==> src/rtl/pe_array_ctrl.sv <==
// Job sequencer for the weight-stationary systolic PE array: weight load, skewed activation stream, drain, done.
// Optional weight reuse (skip LOAD when a tile is already resident) is enabled by defining PE_CTRL_WREUSE_EN.
module pe_array_ctrl #(
  parameter int ROWS  = 13,
  parameter int COLS  = 13,
  parameter int VEC_W = 8
) (
  input  logic                                 clk,
  input  logic                                 rst,
  input  logic                                 start,
  input  logic [VEC_W-1:0]                     num_vec,
`ifdef PE_CTRL_WREUSE_EN
  input  logic                                 reuse_w,
`endif
  output logic                                 busy,
  output logic                                 done,
  output logic                                 w_rd_en,
  output logic [((ROWS>1)?$clog2(ROWS):1)-1:0] w_rd_addr,
  output logic                                 w_en,
  output logic                                 w_compute,
  output logic                                 act_rd_en,
  output logic [VEC_W-1:0]                     act_rd_idx,
  output logic [ROWS-1:0]                      row_valid,
  output logic                                 sum_valid,
  output logic [VEC_W-1:0]                     sum_idx
);

  localparam int LAT = ROWS + COLS;
  localparam int AW  = (ROWS > 1) ? $clog2(ROWS) : 1;
  localparam int LCW = $clog2(ROWS + 1);
  localparam int DCW = $clog2(LAT + 1);

  typedef enum logic [2:0] {
    S_IDLE,
    S_LOAD,
    S_COMPUTE,
    S_DRAIN,
    S_DONE
  } state_t;

  state_t           r_state;
  state_t           w_state_nxt;
  logic [LCW-1:0]   r_lcnt;
  logic [VEC_W-1:0] r_vcnt;
  logic [VEC_W-1:0] r_nvec;
  logic [DCW-1:0]   r_dcnt;
  logic [ROWS-1:0]  r_rv;
  logic [LAT-1:0]   r_sv;
  logic [VEC_W-1:0] r_sidx [LAT];

  logic w_ld_last;
  logic w_vec_last;
  logic w_drn_last;
  logic w_skip_load;

  assign w_ld_last  = (r_lcnt == LCW'(ROWS));
  assign w_vec_last = (r_vcnt == r_nvec - VEC_W'(1));
  assign w_drn_last = (r_dcnt == DCW'(LAT - 1));

`ifdef PE_CTRL_WREUSE_EN
  logic r_wloaded;

  always_ff @(posedge clk or posedge rst) begin
    if (rst) begin
      r_wloaded <= 1'b0;
    end else if (r_state == S_LOAD && w_ld_last) begin
      r_wloaded <= 1'b1;
    end
  end

  assign w_skip_load = reuse_w & r_wloaded;
`else
  assign w_skip_load = 1'b0;
`endif

  always_ff @(posedge clk or posedge rst) begin
    if (rst) begin
      r_state <= S_IDLE;
    end else begin
      r_state <= w_state_nxt;
    end
  end

  always_comb begin
    w_state_nxt = r_state;
    busy        = (r_state != S_IDLE);
    done        = (r_state == S_DONE);
    w_rd_en     = 1'b0;
    w_rd_addr   = '0;
    w_en        = 1'b0;
    w_compute   = 1'b0;
    act_rd_en   = 1'b0;
    act_rd_idx  = '0;
    case (r_state)
      S_IDLE: begin
        if (start) begin
          if (w_skip_load) begin
            w_state_nxt = (num_vec == '0) ? S_DONE : S_COMPUTE;
          end else begin
            w_state_nxt = S_LOAD;
          end
        end
      end
      S_LOAD: begin
        // Address runs ROWS-1 down to 0; the shift enable trails the read by the buffer latency.
        w_rd_en = !w_ld_last;
        if (!w_ld_last) begin
          w_rd_addr = AW'(ROWS - 1 - int'(r_lcnt));
        end
        w_en = (r_lcnt != '0);
        if (w_ld_last) begin
          w_state_nxt = (r_nvec == '0) ? S_DONE : S_COMPUTE;
        end
      end
      S_COMPUTE: begin
        w_compute  = 1'b1;
        act_rd_en  = 1'b1;
        act_rd_idx = r_vcnt;
        if (w_vec_last) begin
          w_state_nxt = S_DRAIN;
        end
      end
      S_DRAIN: begin
        w_compute = 1'b1;
        if (w_drn_last) begin
          w_state_nxt = S_DONE;
        end
      end
      S_DONE: begin
        w_state_nxt = S_IDLE;
      end
      default: begin
        w_state_nxt = S_IDLE;
      end
    endcase
  end

  always_ff @(posedge clk or posedge rst) begin
    if (rst) begin
      r_lcnt <= '0;
      r_vcnt <= '0;
      r_dcnt <= '0;
      r_nvec <= '0;
    end else begin
      if (r_state == S_IDLE && start) begin
        r_nvec <= num_vec;
      end
      if (r_state == S_LOAD && !w_ld_last) begin
        r_lcnt <= r_lcnt + LCW'(1);
      end else begin
        r_lcnt <= '0;
      end
      if (r_state == S_COMPUTE && !w_vec_last) begin
        r_vcnt <= r_vcnt + VEC_W'(1);
      end else begin
        r_vcnt <= '0;
      end
      if (r_state == S_DRAIN && !w_drn_last) begin
        r_dcnt <= r_dcnt + DCW'(1);
      end else begin
        r_dcnt <= '0;
      end
    end
  end

  // Row skew and result pipes: stage k holds the read strobe delayed by k+1 cycles.
  always_ff @(posedge clk or posedge rst) begin
    if (rst) begin
      r_rv <= '0;
      r_sv <= '0;
      for (int unsigned k = 0; k < LAT; k++) begin
        r_sidx[k] <= '0;
      end
    end else begin
      r_rv[0]   <= act_rd_en;
      r_sv[0]   <= act_rd_en;
      r_sidx[0] <= act_rd_en ? r_vcnt : '0;
      for (int unsigned k = 1; k < ROWS; k++) begin
        r_rv[k] <= r_rv[k-1];
      end
      for (int unsigned k = 1; k < LAT; k++) begin
        r_sv[k]   <= r_sv[k-1];
        r_sidx[k] <= r_sidx[k-1];
      end
    end
  end

  assign row_valid = r_rv;
  assign sum_valid = r_sv[LAT-1];
  assign sum_idx   = r_sidx[LAT-1];

endmodule

==> config.mk <==
export PLATFORM = ihp-sg13g2
export DESIGN_NAME = pe_array_ctrl
export DESIGN_NICKNAME = d
export VERILOG_FILES = /design/src/rtl/pe_array_ctrl.sv
export SDC_FILE = /design/constraint.sdc
export NUM_CORES = 1
export LEC_CHECK = 0
export BUFFER_PORTS_ARGS = -buffer_cell sg13g2_buf_2
export CORE_AREA = 20 20 201 204
export CTS_CLUSTER_DIAMETER = 30
export DETAILED_ROUTE_END_ITERATION = 8
export DIE_AREA = 0 0 221 224
export HOLD_SLACK_MARGIN = 0.08
export PLACE_DENSITY = 0.66
export SYNTH_ARGS = -nofsm -noshare
export SYNTH_HDL_FRONTEND = slang
export SYNTH_SLANG_ARGS = --single-unit
==> constraint.sdc <==
create_clock -name clk -period 11.45 [get_ports clk]
set_input_delay 2.29 -clock clk [delete_from_list [all_inputs] [get_ports clk]]
set_output_delay 2.29 -clock clk [all_outputs]
set_load 0.02 [all_outputs]
# --- Yosys cells after proc, flatten, opt, wreduce, memory -nomap -nowiden ---
# Index checks and enable logic that the tools add are counted.
op_classes:
  add_sub_neg: 5
  eq_ne: 11
  muxes: 17
  n_reduce_logical: 13
op_table:
  columns: ["operator", "count"]
  rows:
  - ["$mux 8", 3]
  - ["$mux 3", 5]
  - ["$mux 4", 3]
  - ["$pmux 3 s4", 1]
  - ["$add 8x1->8 const B", 1]
  - ["$eq 8x8->1", 1]
  - ["$logic_not 8->1", 1]
  - ["$ne 2x2->1 const B", 4]
  - ["$sub 8x1->8 const B", 1]
  - ["$eq 3x2->1 const B", 2]
  - ["$add 5x1->5 const B", 1]
  - ["$eq 5x5->1 const B", 1]
  - ["$mux 5", 1]
  - ["$add 4x1->4 const B", 1]
  - ["$eq 4x4->1 const B", 1]
  - ["$logic_and 1x1->1", 4]
  - ["$mux 1", 4]
  - ["$reduce_and 4->1", 1]
  - ["$reduce_bool 4->1", 1]
  - ["$sub 4x4->4 const A", 1]
  - ["$eq 3x1->1 const B", 1]
  - ["$eq 3x3->1 const B", 1]
  - ["$logic_not 1->1", 3]
  - ["$logic_not 3->1", 1]
  - ["other kinds (2)", 2]
totals:
  reg_bits: 275
  input_bits: 11

# --- Logic depth before layout (Yosys ltp) ---
# Gate-level depths: netlist of run 1.
depth:
  depth_word: 5
  depth_mapped: 7
  mapped_depth_nobuf: 6

# --- Worst setup path after synthesis of run 1 ---
# Ideal clock, no wire load.
synth_timing:
  path_kind: "register to output"
  startpoint: "register r_state[1]"
  endpoint: "output port act_rd_idx[0]"
  t_arrival_ns: 1.002
  t_required_ns: 9.160
  path_slack_ns: 8.158
  path_stages_with_launch: 7
  n_path_buf: 3
  cell_sequence: "dfrbpq_1 > buf_2 > nor2b_1 > and2_1 > buf_2 > buf_2 > and2_1"
synth_between:
  elab_chain_cells: 2
synth_lines:
  columns: ["item", "line", "rtl"]
  rows:
  - ["from (decl)", "41", "state_t r_state;"]
  - ["from (signal assigned)", "80", "r_state <= w_state_nxt;"]
  - ["$eq 3x2->1", "94", "case (r_state)"]
  - ["$mux 8", "94", null]
  - ["to (decl)", "22", "output logic [VEC_W-1:0] act_rd_idx,"]
# Every way passes these cells.

# --- Worst setup path in the final report of run 1 ---
layout_timing:
  startpoint: "register r_state[2]"
  endpoint: "output port act_rd_idx[1]"
# Same word-level chain as after synthesis.

==> results of run 1 <==
-- worst max-delay path by stage --
stage | startpoint | cells after the start | to | slack (ns)
2_1_floorplan | rst | 1 | r_dcnt[0]$_DFF_PP0_ | 4.53
3_5_place_dp | rst | 9 | r_sidx[191]$_DFF_PP0_ | 7.31
5_1_grt | rst | 9 | r_sidx[202]$_DFF_PP0_ | 7.55
4_1_cts | rst | 9 | r_sidx[175]$_DFF_PP0_ | 7.66
3_3_place_gp | rst | 9 | r_sidx[199]$_DFF_PP0_ | 7.39
6_report | r_state[2]$_DFFE_PP0P_ | 6 | act_rd_idx[1] | 7.72
-- worst max-delay path, cell delays in order (launching register included) --
cell and delay (ns):
dfrbpq_1 0.22, nor2b_1 0.11, and2_1 0.19, buf_1 0.14, buf_1 0.17, and2_1 0.13
buf_2 0.10
-- cell families after synthesis --
logic type	Yosys count
AND/OR/NAND/NOR	86
XOR/XNOR	17
AO/OA/AOI/OAI	30
flip-flops	262
multiplexers	9
buffers and inverters	38
-- state kept, by name, indices dropped and copies added, names as in the netlist --
name and count:
r_state 3, sum_idx 8, r_sidx 200, r_sv 26
r_lcnt 4, r_vcnt 8, r_nvec 8, r_dcnt 5
-- cell usage after synthesis, types with 6 or more instances --
| master | number | area (um^2) |
|---|---|---|
| nand2_1 | 15 | 108.9 |
| dfrbpq_1 | 262 | 12840 |
| xnor2_1 | 14 | 203.2 |
| nor2b_1 | 9 | 81.65 |
| inv_1 | 12 | 65.32 |
| nand4_1 | 6 | 65.32 |
| o21ai_1 | 6 | 54.43 |
| and2_1 | 11 | 99.79 |
| mux2_1 | 8 | 145.2 |
| a21oi_1 | 18 | 163.3 |
| buf_1 | 22 | 159.7 |
| nand3_1 | 10 | 90.72 |
| nor2_1 | 18 | 130.6 |
-- power by group through the flow --
stage               Clock (mW)  Sequential (mW)  Combinational, mW
finish                    1.52             1.36              0.129
global placement             0             1.36              0.125
floorplan                    0             1.37             0.0961
detailed placement           0             1.37              0.129
global route              1.57             1.36              0.143
CTS                       1.53             1.36              0.130
-- layer usage --
| layer | track usage [%] | vias up | part of all wire [%] |
|---|---|---|---|
| Metal1 | - | 2014 | - |
| Metal2 | 11.55 | 1674 | 56 |
| Metal3 | 7.520 | 10 | 43 |
| Metal4 | 0 | 0 | 0.27 |
| Metal5 | 0 | - | 0 |
-- layout make-up --
class | count | area [um^2] | area share [%]
Inverter | 12 | 65.32 | 0.3364
Multi-Input combinational cell | 142 | 1477 | 7.607
Clock inverter | 30 | 215.9 | 1.112
Timing Repair Buffer | 98 | 802.0 | 4.131
Sequential cell | 262 | 12840 | 66.11
Clock buffer | 91 | 4019 | 20.70
==> impl_metrics.csv, run 1 <==
group,metric,value,unit
outcome,status,"finished, violations left",
outcome,violations,"max-fanout violations",
job,cap_violations,0,
pwr,p_sw_share,16.30,%
clock_network,clkTransAtPathRegs,0.02,ns
placement,place_area,15180,um^2
clock_network,cts_tree,"done",
min_path,hold_start,"r_sidx[205]$_DFF_PP0_",
routing,drt-initial-drc-count,102,
placement,place_hpwl,9853,um
synth,synth_nets,453,
timing,rsz0062_at_grt,"false",
global_routing,grt_max_degree,17,
timing,drv_slew,0,
pwr,powerDensity,154.6,nW/um^2
synth,synth_cell_types,30,
synth,avgSynthCellArea,32.98,um^2
worst_setup_path,critical_path_class,"flip-flop to primary output",
clock_network,cts_resized,0,
clock_network,clock_path_buffers,3,
pwr,leakage,998.9,nW
final_layout,final_nets,603,
clock_network,cts_num_sinks,262,
global_routing,track_usage,4.670,%
clock_network,cts-htree-levels,4,
final_layout,layout_common_cells,"dfrbpq_1, buf_16, buf_2",
final_layout,nFillCells,1357,
routing,route.vias.total,3698,
clock_network,clock_latency,0.38,ns
pwr,power.total,3.002,mW
die,tapCellCount,0,
synth,synth_seq_area_share,88.04,%
routing,ant_nets,0,
timing,setup_violations,0,
placement,place_inst,514,
die,die-area,49500,um^2
pwr,p_seq_share,45.2,%
timing,skew,0.003694,ns
clock_network,cts_setup_buffers,0,
worst_setup_path,crit_path_end_kind,"primary output",
final_layout,area_delta_synth_final,33.17,%
synth,synth_xor_area_share,1.693,%
routing,wl_metal2,9235,um
worst_setup_path,rr_startpoint,"r_vcnt[0]$_DFF_PP0_",
final_layout,drive_gt1_share,25.35,%
timing,worst_slew_pin_slew,0.4928,ns
worst_setup_path,worstPathRequired,9.16,ns
global_routing,overflow,0,
timing,timing.final.ws_setup,7.720,ns
synth,synth-simple-area-share,5.302,%
synth,netlist_area,14580,um^2
synth,ys_warn_count,1,
worst_setup_path,worstReg2RegEnd,"r_vcnt[1]$_DFF_PP0_",
placement,port_buffers,50,
pwr,p_clk_share,50.5,%
timing,relSlewSlack,80.35,%
global_routing,first_global_vias,4170,
min_path,hp-class,"flip-flop to flip-flop",
clock_network,cts_buffers,76,
min_path,hold_end,"r_sidx[197]$_DFF_PP0_",
pwr,switchingPower,0.4891,mW
worst_setup_path,rr_worst_depth,7,
min_path,whs_path_depth,0,
placement,place_congestion,0.5218,
die,start_util,45.47,%
timing,holdWs,0.1876,ns
pwr,combPwrFrac,4.3,%
worst_setup_path,cp_max_fo,8,
routing,viasPerCell,5.824,
worst_setup_path,start_kind,"flip-flop",
synth,yosys_register_bits,262,
die,die_y,224,um
synth,synth_mux_area_share,1.133,%
die,die_x,221,um
global_routing,antenna_found_initial,0,
routing,drc_errors,0,
timing,fin_crit,3.730,ns
routing,routed_wl,16370,um
timing,drv_fanout,1,
clock_network,holdBufCountCts,0,
synth,synthFlopType,"dfrbpq_1",
routing,first_pass_iters,4,
timing,max_freq,268.1,MHz
pwr,power.internal,2.511,mW
clock_network,cts_root_buf,"buf_8",
pwr,irDropWorstVdd,0.001076,V
synth,postSynthCellCount,442,
global_routing,grt_pass1_wl,27080,um
timing,hold_viol,0,
final_layout,fin_util,60.55,%
final_layout,mostFrequentLayoutCell,"dfrbpq_1",
synth,synth_comb_area_leader,"simple AND/OR/NAND/NOR gates",
final_layout,post-route-cell-area,19410,um^2
final_layout,finalNonFillerCells,635,
routing,routedWlPerCell,25.78,um
timing,fin_setup_tns,0,ns
routing,route.metal3.wl,7093,um
final_layout,diodes,0,
worst_setup_path,arrival,1.44,ns
synth,synth_compound_area_share,2.003,%
timing,min_period_over_period,32.58,%
die,core,32060,um^2
placement,dp_slack,7.306,ns
worst_setup_path,r2r_slack,9.94,ns
routing,wl_metal4,44,um
die,num_rows,47,
die,io_pins,51,
Note: power is estimated with default switching activity, not from simulation.
==> run 2, diff against run 1 <==
--- a/config.mk
+++ b/config.mk
@@ -11,7 +11,7 @@
 export DETAILED_ROUTE_END_ITERATION = 8
 export DIE_AREA = 0 0 221 224
 export HOLD_SLACK_MARGIN = 0.08
-export PLACE_DENSITY = 0.66
+export PLACE_DENSITY = 0.69
 export SYNTH_ARGS = -nofsm -noshare
 export SYNTH_HDL_FRONTEND = slang
 export SYNTH_SLANG_ARGS = --single-unit
==> constraint.sdc (replaced) <==
create_clock -name clk -period 3.15 [get_ports clk]
set_input_delay 0.63 -clock clk [delete_from_list [all_inputs] [get_ports clk]]
set_output_delay 0.63 -clock clk [all_outputs]
set_load 0.02 [all_outputs]
==> impl_metrics.csv, run 2 (synthesized netlist as in run 1, its figures left out) <==
group,metric,value,unit
outcome,status,"finished clean",
clock_network,cts_num_sinks,262,
placement,place_congestion,0.5246,
final_layout,finalNonFillerCells,608,
final_layout,area_delta_synth_final,25.39,%
global_routing,first_global_vias,4031,
clock_network,holdBufCountCts,0,
routing,routedWlPerCell,27.43,um
pwr,powerDensity,523.1,nW/um^2
worst_setup_path,start_kind,"flip-flop",
clock_network,cts-htree-levels,3,
final_layout,drive_gt1_share,24.18,%
clock_network,clock_latency,0.30,ns
clock_network,cts_setup_buffers,0,
timing,fin_setup_tns,0,ns
global_routing,track_usage,4.565,%
clock_network,cts_tree,"done",
timing,max_freq,505.1,MHz
clock_network,cts_root_buf,"buf_8",
routing,drc_errors,0,
die,die_y,224,um
routing,first_pass_iters,4,
global_routing,grt_max_degree,9,
final_layout,post-route-cell-area,18280,um^2
final_layout,largest_reg_flops,200,
die,io_pins,51,
timing,fin_crit,1.980,ns
final_layout,final_nets,583,
die,num_rows,47,
timing,setup_violations,0,
global_routing,antenna_found_initial,0,
final_layout,regMostFlops,"r_sidx",
global_routing,overflow,0,
routing,routed_wl,16680,um
global_routing,grtUsagemetal2,11.34,%
min_path,hp-class,"flip-flop to flip-flop",
worst_setup_path,cp_max_fo,5,
final_layout,fin_util,57.01,%
worst_setup_path,arrival,1.35,ns
timing,relSlewSlack,81.03,%
timing,skew,0.007838,ns
global_routing,use_metal4,0.05249,%
placement,port_buffers,50,
final_layout,reg.largest.list,"r_sidx x200, r_sv x26",
pwr,leakage,1031,nW
timing,min_period_over_period,62.85,%
global_routing,busiest_layer,"Metal2",
final_layout,layout_common_cells,"dfrbpq_1, buf_16, buf_2",
placement,place_inst,513,
worst_setup_path,crit_path_end_kind,"primary output",
clock_network,cts_resized,0,
clock_network,clkTransAtPathRegs,0.02,ns
clock_network,cts_buffers,57,
die,die_x,221,um
placement,place_hpwl,10350,um
routing,viasPerCell,6.031,
pwr,power.total,9.563,mW
timing,worst_slew_pin_slew,0.4757,ns
pwr,irDropWorstVdd,0.005734,V
worst_setup_path,critical_path_class,"flip-flop to primary output",
die,start_util,45.47,%
routing,drt-initial-drc-count,108,
die,tapCellCount,0,
final_layout,mostFrequentLayoutCell,"dfrbpq_1",
worst_setup_path,worstPathRequired,2.52,ns
routing,route.vias.total,3667,
timing,hold_viol,0,
timing,drv_fanout,0,
timing,rsz0062_at_grt,"false",
global_routing,grt_pass1_wl,26990,um
job,cap_violations,0,
die,core,32060,um^2
global_routing,grt_use_metal3,7.270,%
routing,ant_nets,0,
final_layout,diodes,0,
die,die-area,49500,um^2
clock_network,clock_path_buffers,3,
timing,drv_slew,0,
placement,place_area,15180,um^2
==> run 2: cell count changes in the layout (fill, tap and decap cells not counted) <==
cell / before / now
inv_2: 11 / 13
buf_16: 86 / 55
inv_1: 25 / 16
buf_1: 48 / 44
buf_8: 5 / 19
buf_2: 50 / 53
inv_4: 6 / 4
==> run 2: power by group <==
group	total [mW]	internal (mW)	switching [mW]
Clock	4.15	3.00	1.16
Combinational	0.474	0.191	0.283
Sequential	4.94	4.82	0.114
Total	9.56	8.01	1.55
==> run 2: cell type report <==
class,count,area (um^2)
Clock buffer,74,2943
Clock inverter,21,157.9
Fill cell,1463,13780
Inverter,12,67.13
Multi-Input combinational cell,142,1477
Sequential cell,262,12840
Timing Repair Buffer,97,800.2
==> run 2: path summary, 6_finish.rpt <==
| path | startpoint | endpoint | slack, ns | cells past startpoint |
|---|---|---|---|---|
| min in group asynchronous | rst | r_sidx[188]$_DFF_PP0_ | 0.59 | 2 |
| max in group asynchronous | rst | r_sv[7]$_DFF_PP0_ | 1.67 | 6 |
| min | r_sidx[198]$_DFF_PP0_ | r_sidx[190]$_DFF_PP0_ | 0.19 | 0 |
| min reg2reg | r_sidx[198]$_DFF_PP0_ | r_sidx[190]$_DFF_PP0_ | 0.19 | 0 |
| max reg2reg | r_vcnt[0]$_DFF_PP0_ | r_vcnt[7]$_DFF_PP0_ | 1.77 | 7 |
| max | r_state[0]$_DFFE_PP0P_ | w_rd_addr[0] | 1.17 | 7 |
==> run 2: metal layers <==
metal / wire length [um] / vias up
Metal1: - / 1956
Metal2: 9107 / 1685
Metal3: 7418 / 26
Metal4: 154 / 0
Metal5: 0 / -
==> run 2: per-stage QoR <==
stage	setup WS [ns]	hold slack, ns
final	1.170	0.1884
after global routing	1.041	0.1862
after CTS	1.141	0.1816
after detailed placement	1.351	0.1842
after global placement	1.452	0.1839
after floorplan	0.07338	0.1836
==> run 2: worst max-delay path: stages (launching register included) <==
cell      delay (ns)
dfrbpq_1        0.20
inv_1           0.08
nor2_1          0.14
nand2_1         0.17
or2_1           0.19
inv_1           0.06
and2_1          0.10
buf_2           0.10
